===== src/rtl/bridge_reg_responder_pkg.sv =====
// pocket: shared bridge types and window decode helper for bridge leaves
package pocket;
    typedef logic [31:0] bridge_addr_t;
    typedef logic [31:0] bridge_data_t;
    localparam int BRIDGE_WORD_LSB = 2;
    function automatic logic bridge_in_window(bridge_addr_t a, bridge_addr_t base, int idx_w);
        bridge_addr_t m;
        m = '1 << (idx_w + BRIDGE_WORD_LSB);
        return ((a ^ base) & m) == '0;
    endfunction
endpackage


===== src/rtl/bridge_reg_responder_if.sv =====
// bridge_if: pocket bridge access signals between an initiator and a leaf responder
interface bridge_if;
    import pocket::*;
    bridge_addr_t addr;
    bridge_data_t wr_data;
    bridge_data_t rd_data;
    logic wr;
    logic rd;
    modport master (output addr, wr_data, wr, rd, input rd_data);
    modport slave (input addr, wr_data, wr, rd, output rd_data);
endinterface


===== src/rtl/bridge_reg_responder_addr_decode.sv =====
// bridge_addr_decode: combinational window hit and word index for a bridge leaf
module bridge_addr_decode
    import pocket::*;
#(
    parameter bridge_addr_t BASE_ADDR = '0,
    parameter int NUM_REGS = 8,
    localparam int IDX_W = $clog2(NUM_REGS)
) (
    input  bridge_addr_t     addr,
    output logic             hit,
    output logic [IDX_W-1:0] idx
);
    assign hit = bridge_in_window(addr, BASE_ADDR, IDX_W);
    assign idx = addr[IDX_W+BRIDGE_WORD_LSB-1:BRIDGE_WORD_LSB];
endmodule


===== src/rtl/bridge_reg_responder.sv =====
// bridge_reg_responder: bridge leaf exposing control, live status and sticky W1C registers
module bridge_reg_responder
    import pocket::*;
#(
    parameter bridge_addr_t BASE_ADDR = '0,
    parameter int NUM_REGS = 8,
    parameter logic [NUM_REGS-1:0] RO_MASK = '0,
    parameter logic [NUM_REGS-1:0] STICKY_MASK = '0
) (
    input  logic                clk,
    input  logic                reset,
    bridge_if.slave             bridge,
    output bridge_data_t        ctrl_out [NUM_REGS],
    input  bridge_data_t        status_in [NUM_REGS],
    output logic [NUM_REGS-1:0] wr_pulse,
    output logic [NUM_REGS-1:0] rd_pulse
);
    localparam int IDX_W = $clog2(NUM_REGS);
    logic hit;
    logic [IDX_W-1:0] idx;
    logic [NUM_REGS-1:0] wr_sel, rd_sel;
    bridge_data_t sticky [NUM_REGS];
    bridge_data_t value [NUM_REGS];
    bridge_addr_decode #(.BASE_ADDR(BASE_ADDR), .NUM_REGS(NUM_REGS)) u_dec (
        .addr(bridge.addr),
        .hit (hit),
        .idx (idx)
    );
    assign wr_sel = (bridge.wr && hit) ? NUM_REGS'(1) << idx : '0;
    assign rd_sel = (bridge.rd && hit) ? NUM_REGS'(1) << idx : '0;
    always_comb begin
        for (int i = 0; i < NUM_REGS; i++)
            value[i] = RO_MASK[i] ? (STICKY_MASK[i] ? sticky[i] : status_in[i]) : ctrl_out[i];
    end
    always_ff @(posedge clk) begin
        if (reset) begin
            for (int i = 0; i < NUM_REGS; i++) begin
                ctrl_out[i] <= '0;
                sticky[i] <= '0;
            end
            bridge.rd_data <= '0;
            wr_pulse <= '0;
            rd_pulse <= '0;
        end else begin
            for (int i = 0; i < NUM_REGS; i++) begin
                if (!RO_MASK[i] && wr_sel[i]) ctrl_out[i] <= bridge.wr_data;
                sticky[i] <= (RO_MASK[i] && STICKY_MASK[i]) ?
                    ((sticky[i] & ~(wr_sel[i] ? bridge.wr_data : '0)) | status_in[i]) : '0;
            end
            wr_pulse <= wr_sel;
            rd_pulse <= rd_sel;
            if (bridge.rd) bridge.rd_data <= hit ? value[idx] : '0;
        end
    end
endmodule


===== src/flat_wrapper.sv =====
// flat-port wrapper written by rule: the top's interface ports become plain ports
module bridge_reg_responder_flat import pocket::*;
#(
    parameter bridge_addr_t BASE_ADDR = '0,
    parameter int NUM_REGS = 8,
    parameter logic [NUM_REGS-1:0] RO_MASK = '0,
    parameter logic [NUM_REGS-1:0] STICKY_MASK = '0
)
  (clk, reset, ctrl_out, status_in, wr_pulse, rd_pulse, bridge_addr, bridge_wr_data, bridge_wr, bridge_rd, bridge_rd_data);
  bridge_if bridge_i ();
  input  logic clk;
  input  logic reset;
  output bridge_data_t ctrl_out[NUM_REGS];
  input  bridge_data_t status_in[NUM_REGS];
  output logic [NUM_REGS-1:0] wr_pulse;
  output logic [NUM_REGS-1:0] rd_pulse;
  input wire logic [$bits(bridge_i.addr)-1:0] bridge_addr;
  input wire logic [$bits(bridge_i.wr_data)-1:0] bridge_wr_data;
  input wire logic [$bits(bridge_i.wr)-1:0] bridge_wr;
  input wire logic [$bits(bridge_i.rd)-1:0] bridge_rd;
  output wire logic [$bits(bridge_i.rd_data)-1:0] bridge_rd_data;
  assign bridge_i.addr = bridge_addr;
  assign bridge_i.wr_data = bridge_wr_data;
  assign bridge_i.wr = bridge_wr;
  assign bridge_i.rd = bridge_rd;
  assign bridge_rd_data = bridge_i.rd_data;
  bridge_reg_responder #(.BASE_ADDR(BASE_ADDR), .NUM_REGS(NUM_REGS), .RO_MASK(RO_MASK), .STICKY_MASK(STICKY_MASK)) u_core (.clk(clk), .reset(reset), .bridge(bridge_i), .ctrl_out(ctrl_out), .status_in(status_in), .wr_pulse(wr_pulse), .rd_pulse(rd_pulse));
endmodule

===== config.mk =====
export PLATFORM = asap7
export DESIGN_NAME = bridge_reg_responder_flat
export DESIGN_NICKNAME = d
export VERILOG_FILES = /design/src/rtl/bridge_reg_responder_pkg.sv /design/src/rtl/bridge_reg_responder_if.sv /design/src/rtl/bridge_reg_responder_addr_decode.sv /design/src/rtl/bridge_reg_responder.sv /design/src/flat_wrapper.sv
export SDC_FILE = /design/constraint.sdc
export NUM_CORES = 1
export LEC_CHECK = 0
export CAP_MARGIN = 20
export CORE_ASPECT_RATIO = 0.75
export CORE_UTILIZATION = 50
export CORNER = WC
export DETAILED_ROUTE_END_ITERATION = 6
export DONT_BUFFER_PORTS = 1
export GPL_TIMING_DRIVEN = 0
export PLACE_DENSITY = 0.72
export SLEW_MARGIN = 40
export SYNTH_ARGS = -nofsm -noshare
export SYNTH_HDL_FRONTEND = slang
export SYNTH_SLANG_ARGS = --single-unit

===== constraint.sdc =====
# times in ps, capacitances in fF
create_clock -name clk -period 420 [get_ports clk]
set_clock_uncertainty 20 [all_clocks]
set_input_delay 21 -clock clk [delete_from_list [all_inputs] [get_ports clk]]
set_output_delay 21 -clock clk [all_outputs]
set_load 10 [all_outputs]

==> results of run 1 <==
[per-stage QoR]
step	TNS [ps]	hold slack [ps]	utilization	worst slack [ps]
6_report	-7.44	4.87	0.592	-1.48
5_1_grt	0	2.58	0.592	0.348
4_1_cts	0	2.74	0.580	1.05
3_5_place_dp	-13684	22.7	0.523	-82.3
3_3_place_gp	-13095	22.3	0.519	-78.3
2_1_floorplan	0	13.5	-	1.69
[Yosys cell counts, drive strengths merged, types with 34 or more instances]
cell type / instances / share of area
AND3: 202 / 0.083
AO21: 254 / 0.12
OAI21: 64 / 0.035
NAND2: 98 / 0.040
BUF: 178 / 0.069
DFFHQN: 304 / 0.42
OR3: 67 / 0.028
AND2: 37 / 0.015
INV: 310 / 0.064
OA211: 65 / 0.036
NOR2: 34 / 0.014
[layer usage]
layer | vias to the layer above | global-route usage | wire length [µm]
M7 | - | 0.00167 | 10
M6 | 4 | 0.00255 | 10
M5 | 10 | 0.0472 | 442
M4 | 389 | 0.103 | 1560
M3 | 2278 | 0.324 | 3330
M2 | 10027 | 0.361 | 2340
M1 | 6434 | - | -
[flip-flops by register name, summed over array words and instances (netlist names)]
register and cells:
u_core.bridge.rd_data 32, u_core.ctrl_out 256, u_core.rd_pulse 8, u_core.wr_pulse 8
[area by class of cell]
class / count / area (µm²)
plain buffers: 178 / 14.8
clock buffers: 29 / 7.04
clock inverters: 2 / 0.423
fillers: 2136 / 170
inverters: 310 / 13.9
multi-input cells: 959 / 95.8
flip-flops and latches: 304 / 88.6
well taps: 130 / 3.79
repair buffers: 277 / 22.7
[path summary, 6_finish.rpt]
check                                   end  slack [ps]  depth (start not counted)
setup reg to reg  u_core.bridge.rd_data[27]           5                          6
hold reg to reg        u_core.ctrl_out[126]          73                          2
setup / recovery       u_core.ctrl_out[239]          -1                          7
hold / removal         u_core.ctrl_out[115]           5                          5
[worst max-delay path, cell delays in order]
cell and delay (ps):
BUFx2 27, BUFx2 47, NOR2x1 82, BUFx2 92
AND5x1 103, BUFx2 78, AO21x2 47
[kinds of logic (layout without fill, tap and decap cells)]
| family | count (synthesis) | in the layout | synth area share |
|---|---|---|---|
| AOI/OAI and AO/OA | 478 | 478 | 0.246 |
| buffers and inverters | 488 | 796 | 0.133 |
| DFF | 304 | 304 | 0.417 |
| and+or+nand+nor | 481 | 481 | 0.204 |
[where the power goes]
part,internal (mW),total (mW),switching [mW]
clock network,0.272,0.512,0.240
registers,0.675,0.676,0.000000000250
logic,0.0433,0.117,0.0711
total,0.991,1.31,0.311
[what timing repair did]
item | in CTS | in global routing
hold buffers | 220 | 0
setup endpoints to repair | 5 | 13
endpoints found under the hold margin | 296 | 0
resized for setup | 5 | 14
==> out/results.txt, run 1 <==
final-report hold violation count = 0
Gate Count Post-Synth = 1751
worst skew pair latency = 129 ps
crit path max fanout = 10
clock slew seen by the registers of the worst setup and hold paths = 26 ps
First-pass DRT Iterations = 4
CTS sink cnt = 304
Post-DP HPWL = 5.61 mm
critical path class = primary input to flip-flop
fin crit period = 421 ps
H-tree depth = 1
commonest non-fill, non-tap cell in the layout = BUFx2
CTS tree = done
Total GRT Usage = 0.171
area delta synth->final = 16.1%
ant diodes = 0
DP Cell Count = 1895
most frequent cells in the layout = BUFx2 (362), DFFHQNx1 (304), INVx1 (289)
clk root buf = BUFx8
Min-Delay Startpoint = bridge_wr
Yosys warning total = 1
Final GP Congestion = 0.652
total CTS buffers = 18
Max Cap Viol = 0
Max VDD drop = 3010 µV
synth unique cells = 27
core area = 417 µm²
RSZ-0062 raised after global routing = false
Leak = 3740 nW
power density over cell area = 5290 nW/µm²
Die ar. = 513 µm²
DR iter-0 viols = 515
Die Span Y = 19.9 µm
nets = 2372
Synth Cell Area = 213 µm²
largest net degree at the start of global routing = 24
overall power = 1.31 mW
endpoints failing setup = 9
synthesis-stage register bit count = 304
cell row count = 65
Syn Area/Cell = 0.121 µm²
crit path DAT = 501 ps
# DRC = 0
WL per Instance = 3.51 µm
IO buf count = 0
Most used DFF post-synth = DFFHQNx1
Critical Path RT = 500 ps
Reg-to-Reg Start = u_core.ctrl_out[59]
status = complete, but fails checks
instance area at placement = 218 µm²
# Post-CTS Setup Buffers = 0
violated checks = setup timing
Congestion Overflow GR = 0
post-synthesis sequential area ratio = 0.417
die width = 25.8 µm
ys async rst share = 0
Fmax = 2.37 GHz
fin crit share = 1.00
Final Instance Area = 247 µm²
first-pass GRT wire length = 10.3 mm
CTS max path bufs = 3
Mapped Nets = 2075
final slew viol count = 0
CP startpoint kind = primary input
Setup WS post-layout = -1.48 ps
DR vias/cell = 8.74
initial core utilization = 0.510
layout cell share with drive strength beyond 1 = 0.418
vias = 19142
HP Class = primary input to flip-flop
Routed WL = 7.69 mm
max_slew headroom = 0.390
vias in the first global route = 15676
Ports = 628
CP Capture Type = flip-flop
crit path from = bridge_addr[2]
worst-margin pin slew = 195 ps
Final ANT Viol Nets = 0
post-route insts no fill = 2189
(Power assumes the default switching activity.)
==> run 2, diff against run 1 <==
Settings changed: GPL_TIMING_DRIVEN 0 to not set.
==> out/results.txt, run 2 (synthesized netlist as in run 1, its figures left out) <==
Final GP Congestion = 0.596 (-8.5%)
Critical Path RT = 514 ps (+14 ps)
worst skew pair latency = 129 ps (about the same)
Die Span Y = 19.9 µm (unchanged)
Min-Delay Endpoint = u_core.bridge.rd_data[12]
R2R Setup Slk = 85 ps (+80 ps)
max FFs per register = 256 (unchanged)
most frequent cells in the layout = BUFx2 (537), INVx1 (306), DFFHQNx1 (304)
fin crit share = 0.982 (-0.0215)
die width = 25.8 µm (unchanged)
total CTS buffers = 18 (unchanged)
First-pass DRT Iterations = 4 (unchanged)
status = finished clean
Final Instance Area = 258 µm² (+4.4%)
CTS max path bufs = 3 (unchanged)
CTS tree = done
DR iter-0 viols = 467 (-9.3%)
commonest non-fill, non-tap cell in the layout = BUFx2
area delta synth->final = 21.3%
Min-Delay Startpoint = bridge_addr[3]
vias in the first global route = 16719 (+6.7%)
R2R Path End = u_core.bridge.rd_data[23]
Post-DP HPWL = 4.52 mm (-19%)
Fmax = 2.42 GHz (+2.2%)
Total GRT Usage = 0.156 (-0.0143)
Final ANT Viol Nets = 0 (unchanged)
largest net degree at the start of global routing = 190 (+690%)
clk root buf = BUFx8
instance area at placement = 229 µm² (+5.1%)
Leak = 4070 nW (+8.9%)
worst r2r path cells = 5 (-1)
DR vias/cell = 8.19 (-6.4%)
layout cell share with drive strength beyond 1 = 0.448 (+0.0298)
CP Capture Type = flip-flop
M3 WL post-DR = 3.19 mm (-4.2%)
fin crit period = 412 ps (-9.03 ps)
M2 WL = 2.16 mm (-7.7%)
Die ar. = 513 µm² (unchanged)
core area = 417 µm² (unchanged)
CTS sink cnt = 304 (unchanged)
clock slew seen by the registers of the worst setup and hold paths = 24 ps (-2 ps)
IO buf count = 0 (unchanged)
Max Cap Viol = 0 (unchanged)
initial core utilization = 0.510 (unchanged)
cell row count = 65 (unchanged)
M4 wire length = 1.29 mm (-17%)
WL per Instance = 3.00 µm (-15%)
largest registers = u_core.ctrl_out: 256 flops, u_core.bridge.rd_data: 32 flops
Setup WS post-layout = 7.55 ps (+9.03 ps)
Congestion Overflow GR = 0 (unchanged)
Reg-to-Reg Start = u_core.ctrl_out[55]
Max VDD drop = 2890 µV (-4.0%)
CP startpoint kind = primary input
ant diodes = 0 (unchanged)
worst-margin pin slew = 255 ps (+60.1 ps)
endpoints failing setup = 0 (-9)
Top reg by flops = u_core.ctrl_out
Ports = 628 (unchanged)
worst hold margin = 1.53 ps (-3.35 ps)
power density over cell area = 5190 nW/µm² (-1.8%)
vias = 19089 (-0.28%)
dpl ws = -26.1 ps (+56.2 ps)
max_slew headroom = 0.202 (-0.188)
# DRC = 0 (unchanged)
HP Class = primary input to flip-flop
nets = 2513 (+5.9%)
RSZ-0062 raised after global routing = false
H-tree depth = 1 (unchanged)
Routed WL = 7.00 mm (-9.0%)
first-pass GRT wire length = 9.86 mm (-4.8%)
critical path class = primary input to flip-flop
final-report hold violation count = 0 (unchanged)
crit path max fanout = 109 (+99)
crit path DAT = 506 ps (+5 ps)
final slew viol count = 0 (unchanged)
Hold Path Depth = 4 (-1)
==> run 2: how the worst max path moves through the flow <==
stage                             startpoint                   endpoint  slack (ps)  cells past startpoint
after floorplan              bridge_addr[14]  u_core.bridge.rd_data[28]           2                      8
after global placement       bridge_addr[31]         u_core.ctrl_out[8]         -26                      7
after detailed placement     bridge_addr[31]        u_core.ctrl_out[31]         -26                      7
after CTS                 u_core.ctrl_out[1]                ctrl_out[1]          60                      1
after global routing          bridge_addr[2]       u_core.ctrl_out[195]          11                      8
final                         bridge_addr[2]       u_core.ctrl_out[195]           8                      8
==> run 2: metal layers <==
metal,up-vias,track usage,share of wire
M1,6717,-,-
M2,9934,0.342,0.31
M3,2067,0.313,0.46
M4,371,0.0682,0.18
M5,0,0.0402,0.052
M6,0,0,0
M7,-,0,0
==> run 2: metrics by stage <==
step	TNS (ps)	util	std cells	power, mW
3_5_place_dp	-4201	0.550	2040	0.760
4_1_cts	0	0.615	2325	1.32
5_1_grt	0	0.619	2331	1.36
2_1_floorplan	0	-	1751	0.766
3_3_place_gp	-3890	0.550	2040	0.759
6_report	0	0.619	2331	1.34
==> run 2: area by class of cell <==
type	count	area (µm²)
fillers	2064	159
multi-input cells	959	95.8
flip-flops and latches	304	88.6
repair buffers	596	47.7
inverters	310	13.6
clock buffers	28	7.61
well taps	130	3.79
clock inverters	4	0.685
==> run 2: repair_timing <==
| action | in CTS | in global routing |
|---|---|---|
| setup endpoints to repair | 0 | 2 |
| setup buffers | 0 | 0 |
| hold buffers | 253 | 2 |
| endpoints found under the hold margin | 304 | 23 |
==> run 2: worst max-delay path: stages <==
cell and delay (ps):
BUFx24 40, BUFx2 89, INVx1 36, OR5x1 72, OR4x2 82, BUFx6f 42
AND3x1 36, AO21x2 38
==> run 2: power by group <==
group          total (mW)  switching [mW]  internal, mW
combinational       0.108          0.0625        0.0426
clock               0.554           0.250         0.304
sequential          0.676  0.000000000244         0.675
